===== src/rtl/caxi4interconnect_fifo_pkg.sv =====
// Shared constants and parameter checks for the interconnect's synchronous FIFOs.
package caxi4interconnect_fifo_pkg;

  // Pointer width for a FIFO of the given depth; never narrower than one bit.
  function automatic int fifo_addr_width(input int depth);
    int a;
    a = $clog2(depth);
    return (a < 1) ? 1 : a;
  endfunction

  // Width of the fill-level count: must be able to hold the value 'depth' itself.
  function automatic int fifo_level_width(input int depth);
    return $clog2(depth) + 1;
  endfunction

  // Legal configuration: power-of-two depth >= 2, thresholds inside the level range.
  function automatic bit fifo_params_ok(input int depth, input int afull, input int aempty);
    bit pow2;
    pow2 = (depth >= 2) && ((depth & (depth - 1)) == 0);
    return pow2 && (afull >= 1) && (afull <= depth) &&
           (aempty >= 0) && (aempty <= depth - 1);
  endfunction

endpackage


===== src/rtl/caxi4interconnect_RAM_BLOCK.sv =====
// Simple dual-port storage array: synchronous write, asynchronous read.
module caxi4interconnect_RAM_BLOCK #(
  parameter int ADDR_WIDTH = 2,
  parameter int DATA_WIDTH = 20
) (
  input  logic                  clk,
  input  logic                  we,
  input  logic [ADDR_WIDTH-1:0] waddr,
  input  logic [DATA_WIDTH-1:0] wdata,
  input  logic [ADDR_WIDTH-1:0] raddr,
  output logic [DATA_WIDTH-1:0] rdata
);

  logic [DATA_WIDTH-1:0] mem [2**ADDR_WIDTH];

  // Write port; contents are intentionally not reset.
  always_ff @(posedge clk) begin
    if (we) mem[waddr] <= wdata;
  end

  assign rdata = mem[raddr];

endmodule


===== src/rtl/caxi4interconnect_sync_fifo.sv =====
// Single-clock FIFO with valid/ready on both sides, a first-word-fall-through
// output register, fill level, almost flags and synchronous flush.
module caxi4interconnect_sync_fifo
  import caxi4interconnect_fifo_pkg::*;
#(
  parameter int MEM_DEPTH     = 4,
  parameter int DATA_WIDTH    = 20,
  parameter int AFULL_THRESH  = MEM_DEPTH - 1,
  parameter int AEMPTY_THRESH = 1
) (
  input  logic                       clk,
  input  logic                       rst,
  input  logic                       flush,
  input  logic [DATA_WIDTH-1:0]      infoIn,
  input  logic                       infoInValid,
  output logic                       readyForInfo,
  output logic [DATA_WIDTH-1:0]      infoOut,
  output logic                       infoOutValid,
  input  logic                       readyForOut,
  output logic [$clog2(MEM_DEPTH):0] level,
  output logic                       almostFull,
  output logic                       almostEmpty
);

  localparam int AW = fifo_addr_width(MEM_DEPTH);
  localparam int LW = fifo_level_width(MEM_DEPTH);

  if (!fifo_params_ok(MEM_DEPTH, AFULL_THRESH, AEMPTY_THRESH)) begin : g_bad_params
    $error("caxi4interconnect_sync_fifo: illegal MEM_DEPTH/threshold configuration");
  end

  logic [AW-1:0]         wr_ptr, rd_ptr;
  logic [DATA_WIDTH-1:0] ram_rdata;
  logic                  push, pop, load_head, ram_empty, ram_we;
  logic [LW-1:0]         level_next;

  // RAM pointers wrap over the MEM_DEPTH-1 RAM entries (the head register is the last slot).
  function automatic logic [AW-1:0] ptr_inc(input logic [AW-1:0] p);
    return (p == AW'(MEM_DEPTH - 2)) ? '0 : p + AW'(1);
  endfunction

  // Handshakes, head-refill decision and next fill level.
  always_comb begin
    push       = infoInValid & readyForInfo;
    pop        = infoOutValid & readyForOut;
    // Head register can take a new entry when it is empty or leaving this cycle.
    load_head  = ~infoOutValid | readyForOut;
    // Entries in RAM = level minus the head entry.
    ram_empty  = (level == {{(LW-1){1'b0}}, infoOutValid});
    // A push goes to RAM unless it bypasses straight into an empty head.
    ram_we     = push & ~(load_head & ram_empty) & rst & ~flush;
    level_next = level + LW'(push) - LW'(pop);
  end

  caxi4interconnect_RAM_BLOCK #(
    .ADDR_WIDTH (AW),
    .DATA_WIDTH (DATA_WIDTH)
  ) u_ram (
    .clk   (clk),
    .we    (ram_we),
    .waddr (wr_ptr),
    .wdata (infoIn),
    .raddr (rd_ptr),
    .rdata (ram_rdata)
  );

  // Pointers, output stage, level and registered status flags; reset and flush clear all.
  always_ff @(posedge clk) begin
    if (!rst || flush) begin
      wr_ptr       <= '0;
      rd_ptr       <= '0;
      infoOut      <= '0;
      infoOutValid <= 1'b0;
      level        <= '0;
      readyForInfo <= 1'b1;
      almostFull   <= 1'b0;
      almostEmpty  <= 1'b1;
    end else begin
      if (ram_we) wr_ptr <= ptr_inc(wr_ptr);
      if (load_head) begin
        if (!ram_empty) begin
          infoOut      <= ram_rdata;
          infoOutValid <= 1'b1;
          rd_ptr       <= ptr_inc(rd_ptr);
        end else if (push) begin
          infoOut      <= infoIn;
          infoOutValid <= 1'b1;
        end else begin
          infoOutValid <= 1'b0;
        end
      end
      level        <= level_next;
      readyForInfo <= (level_next < LW'(MEM_DEPTH));
      almostFull   <= (level_next >= LW'(AFULL_THRESH));
      almostEmpty  <= (level_next <= LW'(AEMPTY_THRESH));
    end
  end

endmodule


===== config.mk =====
export PLATFORM = ihp-sg13g2
export DESIGN_NAME = caxi4interconnect_sync_fifo
export DESIGN_NICKNAME = d
export VERILOG_FILES = /design/src/rtl/caxi4interconnect_fifo_pkg.sv /design/src/rtl/caxi4interconnect_RAM_BLOCK.sv /design/src/rtl/caxi4interconnect_sync_fifo.sv
export SDC_FILE = /design/constraint.sdc
export NUM_CORES = 1
export LEC_CHECK = 0
export ABC_AREA = 1
export ABC_CLOCK_PERIOD_IN_PS = 2100
export CAP_MARGIN = 5
export CORE_ASPECT_RATIO = 0.6
export CORE_MARGIN = 25
export CORE_UTILIZATION = 35
export DETAILED_ROUTE_END_ITERATION = 10
export DONT_BUFFER_PORTS = 1
export GPL_ROUTABILITY_DRIVEN = 1
export SLEW_MARGIN = 20
export SYNTH_ARGS = -nofsm -noshare
export SYNTH_HDL_FRONTEND = slang
export SYNTH_SLANG_ARGS = --single-unit

===== constraint.sdc =====
create_clock -name clk -period 2.1 [get_ports clk]
set_clock_uncertainty 0.2 [all_clocks]
set_input_delay 0.42 -clock clk [delete_from_list [all_inputs] [get_ports clk]]
set_output_delay 0.42 -clock clk [all_outputs]
set_load 0.005 [all_outputs]

==> reports/metrics.yaml, run 1 <==
placement:
  dp_slack_ns: 0.286
  routabilityCongestion: 0.507
  detailed_place_hpwl_um: 15200
  io_buffers: 0
cells_and_area:
  areaGrowthSynthToFinish_pct: 28.1
  fin_nets: 843
  num_antenna_cells: 0
  fillers: 1630
  fin_util_pct: 46.6
  drive_above_1_share_pct: 8.90
timing:
  rsz0062_at_grt: "no"
  min_period_ns: 1.65
  drv_fanout: 1
  fmax_ghz: 0.608
  drv_slew: 0
  fin_crit_sh_pct: 78.4
  setup_viol: 0
  setup_slack_ns: 0.455
  hold_viol: 0
  holdWs_ns: 0.0317
  tns_ns: 0
  relSlewSlack_pct: 88.7
  tightest_slew_ns: 0.283
floorplanning:
  coreArea_um2: 26800
  fp.dieArea_um2: 47600
  tap_cells: 0
  die_x_um: 265
  io_pins: 52
  rows: 33
  fp.dieH_um: 179
  start_util_pct: 36.4
clock_network:
  path_clk_slew_ns: 0.02
  clock_latency_ns: 0.37
  h-tree-depth: 5
  cts_setup_buffers: 0
  clock-sinks: 113
  clockBufferDepth: 3
  cts_buffers: 49
  cts_root_buffer: "buf_8"
  cts_tree: "built"
  cts_resized: 0
hold_path:
  hp-class: "primary input to flop"
  hold-path-endpoint: "u_ram.mem[0][1]$_DFFE_PP_"
  hold-path-cell-count: 2
  hold_start: "infoIn[1]"
yosys:
  ys_ff_latch: 113
  syn_avg_cell_area_um2: 15.8
  synth_cells: 617
  synth_area_leaders: "dfrbpq_1 (57%), o21ai_1 (14%), nand2_1 (8.5%)"
  synth_cell_types: 24
  synth.most_common_cell: "o21ai_1"
  synth-seq-area-share_pct: 56.8
  synth_warnings: 1
  synth_area_um2: 9740
  synthTopCellsByCount: "o21ai_1 (148), nand2_1 (114), dfrbpq_1 (113), inv_1 (67), a21oi_1 (66)"
  yosys.area.top_type: "dfrbpq_1"
  synth_ff_type: "dfrbpq_1"
  yosysTopAreaCellShare_pct: 56.8
power:
  clkPwrFrac_pct: 46.5
  pwr-share-comb_pct: 6.5
  p_leak_nw: 958
  powerDensity_nw_per_um2: 545
  power_frac_seq_pct: 47.0
  swShare_pct: 18.2
  vdd_drop_max_mv: 13.5
  p_sw_w: 0.00124
  cell_internal_pwr_w: 0.00556
  p_total_w: 0.00680
detailed_routing:
  wl_per_cell_um: 24.2
  avgViaCountPerCell: 5.25
  ant_nets: 0
  drt_iter0_markers: 127
  firstDrtPassIters: 4
  routed_wl_um: 20100
  via_count: 4364
  post-route-drc-count: 0
global_route:
  gr-total-overflow: 0
  grt_max_degree: 17
  grt_util_metal2_pct: 12.5
  grtUsagemetal3_pct: 11.0
  grt_pass1_wl_um: 31100
  use_metal4_pct: 0
  grt_busiest_layer: "Metal2"
  grt_pass1_vias: 4660
  grtUsageTotal_pct: 5.84
  antenna_found_initial: 0
critical_path:
  crit_path_start_kind: "flop"
  cp.arrival_ns: 1.68
  path_max_fanout: 7
  rr_worst_depth: 8
  worstReg2RegEnd: "infoOut[17]$_SDFFE_PP0P_"
  critical_path_required_ns: 2.14
  reg2reg_slack_ns: 0.45
  critPathKind: "flop to flop"
  cp-end-kind: "flop"
  timing.rr.start: "readyForInfo$_SDFF_PP1_"
outcome:
  violations: "max-fanout violations"
  run_status: "finished with violations"
flow_run:
  max_cap_viol_count: 0
cells by family after synthesis:
family | synth area share [%]
XOR/XNOR | 0.596
buffers and inverters | 8.04
flip-flops | 56.8
other | 0.0745
AO/OA/AOI/OAI | 19.9
AND/OR/NAND/NOR | 14.5
power groups by stage:
| stage | sequential, W | combinational, W | clock, W |
|---|---|---|---|
| floorplan | 0.00319 | 0.000315 | 0 |
| global placement | 0.00322 | 0.000407 | 0 |
| detailed placement | 0.00322 | 0.000415 | 0 |
| CTS | 0.00320 | 0.000438 | 0.00319 |
| global route | 0.00321 | 0.000502 | 0.00333 |
| finish | 0.00320 | 0.000441 | 0.00316 |
routing by layer:
| metal | vias to the layer above | share of wire, % | wire length [um] |
|---|---|---|---|
| Metal1 | 2418 | - | - |
| Metal2 | 1919 | 48 | 9670 |
| Metal3 | 27 | 51 | 10300 |
| Metal4 | 0 | 0.77 | 155 |
| Metal5 | - | 0 | 0 |
flip-flops by register name (all words and copies together) (netlist names), named ones only:
signal / flops
u_ram.mem: 80
readyForInfo: 1
infoOut: 20
level: 3
rd_ptr: 2
almostFull: 1
almostEmpty: 1
wr_ptr: 2
infoOutValid: 1
what timing repair did:
item | CTS | global route
hold endpoints to repair | 16 | 0
endpoints found under the setup margin | 0 | 0
hold buffers | 16 | 0
layout make-up:
type / count / area (um^2) / area share, %
clock buffer: 49 / 1500 / 12.1
clock inverter: 15 / 81.6 / 0.654
inverter: 69 / 390 / 3.13
sequential: 113 / 5540 / 44.4
tie: 113 / 820 / 6.57
timing repair buffer: 79 / 731 / 5.86
multi-input combinational: 393 / 3420 / 27.4
how the worst max path moves through the flow:
stage | start | slack, ns | to | depth (start not counted)
floorplan | rst | 0.59 | u_ram.mem[3][10]$_DFFE_PP_ | 9
global placement | infoInValid | 0.30 | infoOut[17]$_SDFFE_PP0P_ | 8
detailed placement | infoInValid | 0.29 | infoOut[17]$_SDFFE_PP0P_ | 8
CTS | infoOutValid$_SDFFE_PP0P_ | 0.45 | u_ram.mem[2][9]$_DFFE_PP_ | 9
global route | infoOutValid$_SDFFE_PP0P_ | 0.31 | u_ram.mem[2][10]$_DFFE_PP_ | 9
finish | readyForInfo$_SDFF_PP1_ | 0.45 | infoOut[17]$_SDFFE_PP0P_ | 8
placed cells by master, fill, tap and decap left out, types with 4 or more instances in the layout:
| cell type | synthesis | layout |
|---|---|---|
| o21ai_1 | 148 | 148 |
| nand2_1 | 114 | 114 |
| dfrbpq_1 | 113 | 113 |
| tiehi | 1 | 113 |
| inv_1 | 67 | 82 |
| a21oi_1 | 66 | 66 |
| buf_1 | 20 | 59 |
| buf_8 | 4 | 33 |
| buf_16 | 0 | 16 |
| dlygate4sd3_1 | 0 | 16 |
| nand2_2 | 14 | 14 |
| nor2_1 | 11 | 11 |
| nand3_1 | 11 | 11 |
| nand2b_1 | 10 | 10 |
| nor2b_1 | 4 | 4 |
stage by stage:
stage / area (um^2) / instances
after floorplan: 10600 / 729
after global placement: 10600 / 751
after detailed placement: 10600 / 751
after CTS: 12500 / 831
after global routing: 12500 / 831
final: 12500 / 831
worst max-delay path: stages (launching register included):
cell,delay (ns)
dfrbpq_1,0.20
nand2_2,0.13
inv_1,0.07
nand2_1,0.22
buf_1,0.18
buf_1,0.19
o21ai_1,0.12
nand2_1,0.11
a21oi_1,0.09
(Power assumes the default switching activity.)
==> run 2: changes to the inputs <==
--- a/config.mk
+++ b/config.mk
@@ -5,8 +5,8 @@
 export SDC_FILE = /design/constraint.sdc
 export NUM_CORES = 1
 export LEC_CHECK = 0
-export ABC_AREA = 1
-export ABC_CLOCK_PERIOD_IN_PS = 2100
+export ABC_AREA = 0
+export ABC_CLOCK_PERIOD_IN_PS = 1600
 export CAP_MARGIN = 5
 export CORE_ASPECT_RATIO = 0.6
 export CORE_MARGIN = 25
==> constraint.sdc (replaced) <==
create_clock -name clk -period 1.6 [get_ports clk]
set_clock_uncertainty 0.2 [all_clocks]
set_input_delay 0.32 -clock clk [delete_from_list [all_inputs] [get_ports clk]]
set_output_delay 0.32 -clock clk [all_outputs]
set_load 0.005 [all_outputs]
==> run 2 against run 1 <==
The flow still finishes with violations (max-fanout violations). Wire length fell by 11%. Non-clock buffer count fell by 6. Worst setup slack got worse by 0.39 ns. Sequential share of layout area barely moved. Synthesized area fell by 3.0%. Largest cell class unchanged. Largest power group unchanged.
==> reports/metrics.yaml, run 2 <==
cells_and_area:
  largest_reg_flops: 80
  largestRegisters: "u_ram.mem x80, infoOut x20, level x3"
  fin_nets: 612
  largest_register: "u_ram.mem"
  drive_above_1_share_pct: 13.3
  layout_common_cells: "dfrbpq_1 (113), tiehi (113), mux2_1 (87), buf_8 (41)"
  num_antenna_cells: 0
  areaGrowthSynthToFinish_pct: 32.0
global_route:
  grt_max_degree: 17
  antenna_found_initial: 0
  grtUsageTotal_pct: 5.33
  grt_pass1_wl_um: 28000
  gr-total-overflow: 0
  grt_pass1_vias: 3849
clock_network:
  cts_root_buffer: "buf_8"
  clock_latency_ns: 0.36
  clock-sinks: 113
  clockBufferDepth: 3
  h-tree-depth: 5
  cts_tree: "built"
  cts_buffers: 49
  path_clk_slew_ns: 0.02
power:
  p_total_w: 0.00909
  p_leak_nw: 966
  cell_internal_pwr_w: 0.00753
  pwr-share-comb_pct: 7.3
  vdd_drop_max_mv: 14.4
  clkPwrFrac_pct: 45.8
  power_frac_seq_pct: 46.8
  p_sw_w: 0.00156
  swShare_pct: 17.1
  powerDensity_nw_per_um2: 729
detailed_routing:
  drt_iter0_markers: 128
  wl_per_cell_um: 29.9
  post-route-drc-count: 0
  ant_nets: 0
  avgViaCountPerCell: 5.57
  firstDrtPassIters: 4
  routed_wl_um: 17900
  via_count: 3344
timing:
  setup_viol: 0
  drv_slew: 0
  hold_viol: 0
  min_period_ns: 1.54
  drv_fanout: 1
  fmax_ghz: 0.651
  setup_slack_ns: 0.0646
  rsz0062_at_grt: "no"
  relSlewSlack_pct: 88.9
  tns_ns: 0
  fin_crit_sh_pct: 96.0
  tightest_slew_ns: 0.277
critical_path:
  cp.arrival_ns: 1.56
  rr_worst_depth: 8
  crit_path_start_kind: "flop"
  reg2reg_slack_ns: 0.06
  critical_path_required_ns: 1.63
  critPathLaunch: "infoOutValid$_SDFFE_PP0P_"
  critPathKind: "flop to flop"
  path_max_fanout: 7
  worstReg2RegEnd: "infoOut[8]$_SDFFE_PP0P_"
  timing.rr.start: "infoOutValid$_SDFFE_PP0P_"
  cp-end-kind: "flop"
placement:
  detailed_place_hpwl_um: 12900
  routabilityCongestion: 0.487
  dp_slack_ns: 0.0421
  io_buffers: 0
floorplanning:
  die_x_um: 262
  tap_cells: 0
  start_util_pct: 35.9
  fp.dieArea_um2: 46500
  fp.dieH_um: 177
  io_pins: 52
  coreArea_um2: 26300
  rows: 33
yosys:
  ys_ff_latch: 113
  synth_warnings: 1
  synth_cells: 378
  synth_area_um2: 9450
  synth_cell_types: 31
  syn_avg_cell_area_um2: 25.0
  yosys.area.top_type: "dfrbpq_1"
  synth.most_common_cell: "dfrbpq_1"
  synth-seq-area-share_pct: 58.6
  yosysTopAreaCellShare_pct: 58.6
  synth_area_leaders: "dfrbpq_1 (59%), mux2_1 (17%), mux4_1 (8.1%)"
  synth_ff_type: "dfrbpq_1"
  synthTopCellsByCount: "dfrbpq_1 (113), mux2_1 (87), nand2_1 (21), a21oi_1 (20), mux4_1 (20)"
flow_run:
  max_cap_viol_count: 0
hold_path:
  hp-class: "primary input to flop"
  hold-path-cell-count: 3
  hold_start: "infoIn[10]"
  hold-path-endpoint: "infoOut[10]$_SDFFE_PP0P_"
outcome:
  violations: "max-fanout violations"
  run_status: "finished with violations"
## run 2: cell types whose count changed in the layout (fill, tap and decap cells not counted), sizes merged, moves of 7 or more
cell         before  now
o21ai           148   16
nand2           128   21
mux2              0   87
inv              84   19
a21oi            66   22
mux4              0   20
a21o              0   18
buf             112   97
dlygate4sd3      16   25
nand3            11    3
nand2b           11    4
## run 2: cell type report
cell class / instances / area (um^2)
flip-flops and latches: 113 / 5540
tie cells: 113 / 820
fillers: 1441 / 13900
clock inverters: 15 / 81.6
multi-input cells: 233 / 3580
clock buffers: 49 / 1500
repair buffers: 73 / 931
inverters: 4 / 21.8
## run 2: worst max-delay path by stage
stage	slack (ns)	cells past startpoint	end
after floorplan	0.21	6	u_ram.mem[2][0]$_DFFE_PP_
after global placement	0.04	7	u_ram.mem[2][18]$_DFFE_PP_
after detailed placement	0.04	8	infoOut[8]$_SDFFE_PP0P_
after CTS	0.03	8	infoOut[8]$_SDFFE_PP0P_
after global routing	0.009	6	u_ram.mem[3][17]$_DFFE_PP_
final	0.06	8	infoOut[8]$_SDFFE_PP0P_
## run 2: power groups by stage
| stage | sequential [W] | combinational [W] | clock, W |
|---|---|---|---|
| 2_1_floorplan | 0.00424 | 0.000493 | 0 |
| 3_3_place_gp | 0.00429 | 0.000589 | 0 |
| 3_5_place_dp | 0.00429 | 0.000597 | 0 |
| 4_1_cts | 0.00426 | 0.000663 | 0.00420 |
| 5_1_grt | 0.00428 | 0.000727 | 0.00439 |
| 6_report | 0.00426 | 0.000667 | 0.00416 |
## run 2: logic make-up (layout without fill, tap and decap cells)
family / after synthesis / count (layout) / synth area share (%)
AOI/OAI and AO/OA: 56 / 56 / 6.18
and+or+nand+nor: 65 / 65 / 6.13
other: 1 / 113 / 0.0768
muxes: 107 / 107 / 24.8
buffers and inverters: 31 / 141 / 3.48
DFF: 113 / 113 / 58.6
xor gates and xnor gates: 5 / 5 / 0.768
## run 2: routing by layer
layer   GRT usage (%)  vias to the layer above  wire length [um]  part of all wire [%]
Metal5              0                        -                 0                     0
Metal4              0                        0                86                  0.48
Metal3           9.14                       14              8480                    47
Metal2           12.5                     1534              9380                    52
Metal1              -                     1796                 -                     -
## run 2: metrics by stage
step	hold slack, ns	area, um^2	std cells	utilization [%]
2_1_floorplan	0.0808	10300	490	-
6_report	0.0185	12500	600	47.3
4_1_cts	0.00128	12400	597	47.2
5_1_grt	0.00682	12500	600	47.3
3_5_place_dp	0.111	10400	508	39.6
3_3_place_gp	0.108	10400	508	39.6
## run 2: critical path, cell delays in order (launching register included)
cell      delay, ns
dfrbpq_1       0.21
buf_1          0.13
nor2b_1        0.16
a21oi_2        0.12
nor2_2         0.13
buf_2          0.17
buf_1          0.14
nand2_1        0.07
a21oi_1        0.08
## run 2: repair_timing
action / in CTS / in global routing
hold buffers: 25 / 0
gates resized for setup: 0 / 1
setup endpoints to repair: 0 / 9
hold endpoints to repair: 95 / 0
setup buffers: 0 / 3
==> run 3: changes to the inputs <==
--- a/config.mk
+++ b/config.mk
@@ -8,7 +8,6 @@
 export ABC_AREA = 0
 export ABC_CLOCK_PERIOD_IN_PS = 1600
 export CAP_MARGIN = 5
-export CORE_ASPECT_RATIO = 0.6
 export CORE_MARGIN = 25
 export CORE_UTILIZATION = 35
 export DETAILED_ROUTE_END_ITERATION = 10
==> run 3 against run 2 <==
The run still ends with max-fanout violations unresolved. Core utilization is 0.56 points lower. Register-to-register slack improved by 0.04 ns. Die area down 1.2%. Wire length decreased by 3.5%. Clock power is essentially flat. Combinational power down 2%. Critical path type is now primary input to flop.
==> reports/metrics.yaml, run 3 (synthesis gave the netlist of run 2 again) <==
floorplanning:
  tap_cells: 0
  start_util_pct: 35.5
  die_x_um: 214
  rows: 43
  io_pins: 52
  coreArea_um2: 26600
  fp.dieArea_um2: 45900
  fp.dieH_um: 214
cells_and_area:
  largest_register: "u_ram.mem"
  fin_nets: 607
  fillers: 1480
  layout_common_cells: "dfrbpq_1 (113), tiehi (113), mux2_1 (87), buf_8 (41), dlygate4sd3_1 (26)"
  largest_reg_flops: 80
  num_antenna_cells: 0
  largestRegisters: "u_ram.mem x80, infoOut x20, level x3"
  drive_above_1_share_pct: 13.8
  areaGrowthSynthToFinish_pct: 31.8
critical_path:
  crit_path_start_kind: "primary input"
  cp-end-kind: "flop"
  slowest_delay_ns: 0.36
  critPathKind: "primary input to flop"
  worstReg2RegEnd: "u_ram.mem[2][11]$_DFFE_PP_"
  critPathTopFamily: "buffers and inverters"
  timing.rr.start: "infoOutValid$_SDFFE_PP0P_"
  critical_path_required_ns: 1.64
  rr_worst_depth: 7
  reg2reg_slack_ns: 0.10
  path_buf_inv: 3
  path_cells: "dlygate4sd3_1 -> nand3_1 -> a21oi_2 -> nand2b_2 -> nor4_2 -> buf_2 -> buf_8 -> mux2_1"
  cp.arrival_ns: 1.59
  path_max_fanout: 8
  slowest_stage: "dlygate4sd3_1"
detailed_routing:
  wl_metal3_um: 7640
  drt_iter0_markers: 103
  metal2_length_um: 9560
  avgViaCountPerCell: 5.60
  firstDrtPassIters: 4
  post-route-drc-count: 0
  wl_per_cell_um: 29.1
  wl_metal4_um: 117
  via_count: 3331
  ant_nets: 0
  routed_wl_um: 17300
timing:
  hold_viol: 0
  holdWs_ns: 0.0324
  tns_ns: 0
  drv_slew: 0
  fin_crit_sh_pct: 96.6
  min_period_ns: 1.54
  tightest_slew_ns: 0.284
  relSlewSlack_pct: 88.7
  rsz0062_at_grt: "no"
  drv_fanout: 1
  setup_viol: 0
  fmax_ghz: 0.647
  setup_slack_ns: 0.0552
hold_path:
  hp-class: "primary input to flop"
  hold_start: "infoIn[3]"
  hold-path-cell-count: 3
  hold-path-endpoint: "infoOut[3]$_SDFFE_PP0P_"
power:
  pwr-share-comb_pct: 7.2
  p_leak_nw: 981
  swShare_pct: 16.8
  powerDensity_nw_per_um2: 728
  p_total_w: 0.00906
  p_sw_w: 0.00152
  power_frac_seq_pct: 47.0
  cell_internal_pwr_w: 0.00754
  clkPwrFrac_pct: 45.7
  vdd_drop_max_mv: 8.97
outcome:
  run_status: "finished with violations"
  violations: "max-fanout violations"
placement:
  routabilityCongestion: 0.491
  io_buffers: 0
  detailed_place_hpwl_um: 12300
  dp_slack_ns: 0.0573
global_route:
  grt_pass1_vias: 3727
  use_metal4_pct: 0.0386
  antenna_found_initial: 0
  grt_pass1_wl_um: 26900
  grt_busiest_layer: "Metal2"
  grtUsageTotal_pct: 5.29
  gr-total-overflow: 0
  grt_util_metal2_pct: 13.0
  grtUsagemetal3_pct: 8.59
  grt_max_degree: 17
clock_network:
  path_clk_slew_ns: 0.02
  cts_tree: "built"
  cts_root_buffer: "buf_8"
  clock_latency_ns: 0.37
  cts_buffers: 49
  clockBufferDepth: 3
  h-tree-depth: 5
  clock-sinks: 113
flow_run:
  max_cap_viol_count: 0
-- run 3: cell types whose count changed in the layout (fill, tap and decap cells not counted), sizes merged --
cell / before / now
buf: 97 / 91
dlygate4sd3: 25 / 26
-- run 3: worst max path at each step --
| stage | startpoint | endpoint | slack, ns | cells past startpoint |
|---|---|---|---|---|
| CTS | readyForOut | u_ram.mem[0][1]$_DFFE_PP_ | 0.03 | 7 |
| finish | readyForOut | u_ram.mem[2][11]$_DFFE_PP_ | 0.06 | 8 |
| global placement | readyForOut | u_ram.mem[2][9]$_DFFE_PP_ | 0.08 | 7 |
| detailed placement | readyForOut | u_ram.mem[0][1]$_DFFE_PP_ | 0.06 | 6 |
| floorplan | readyForOut | u_ram.mem[2][0]$_DFFE_PP_ | 0.21 | 6 |
| global route | readyForOut | u_ram.mem[2][5]$_DFFE_PP_ | 0.003 | 8 |
-- run 3: what timing repair did --
| item | in CTS | in global routing |
|---|---|---|
| endpoints found under the hold margin | 100 | 0 |
| setup endpoints to repair | 0 | 6 |
| setup buffers | 0 | 2 |
| gates resized for setup | 0 | 0 |
| hold buffers | 26 | 0 |
-- run 3: final cells by class --
type	count	area, um^2	area share [%]
clock buffer	49	1500	12.1
clock inverter	15	81.6	0.656
inverter	4	21.8	0.175
multi-input combinational	233	3580	28.7
sequential	113	5540	44.5
tie	113	820	6.59
timing repair buffer	68	909	7.30
-- run 3: routing by layer --
metal / up-vias / part of all wire [%]
Metal5: - / 0
Metal4: 0 / 0.68
Metal2: 1516 / 55
Metal3: 23 / 44
Metal1: 1792 / -
-- run 3: power by group through the flow --
stage          sequential (W)  clock, W  combinational [W]
2_1_floorplan         0.00424         0           0.000493
3_3_place_gp          0.00429         0           0.000579
3_5_place_dp          0.00429         0           0.000585
4_1_cts               0.00426   0.00419           0.000653
5_1_grt               0.00428   0.00435           0.000715
6_report              0.00426   0.00414           0.000653
-- run 3: worst reg2reg max path, stage by stage (launching register included) --
cell and delay, ns:
dfrbpq_1 0.22, or2_1 0.11, a21oi_2 0.08, nand2b_2 0.15, nor4_2 0.13, buf_2 0.19, buf_8 0.13, mux2_1 0.17
-- run 3: stage by stage --
stage / instances / util, % / cell area (um^2)
floorplan: 490 / - / 10300
CTS: 593 / 46.7 / 12400
global route: 595 / 46.8 / 12400
global placement: 503 / 39.1 / 10400
finish: 595 / 46.8 / 12400
detailed placement: 503 / 39.1 / 10400
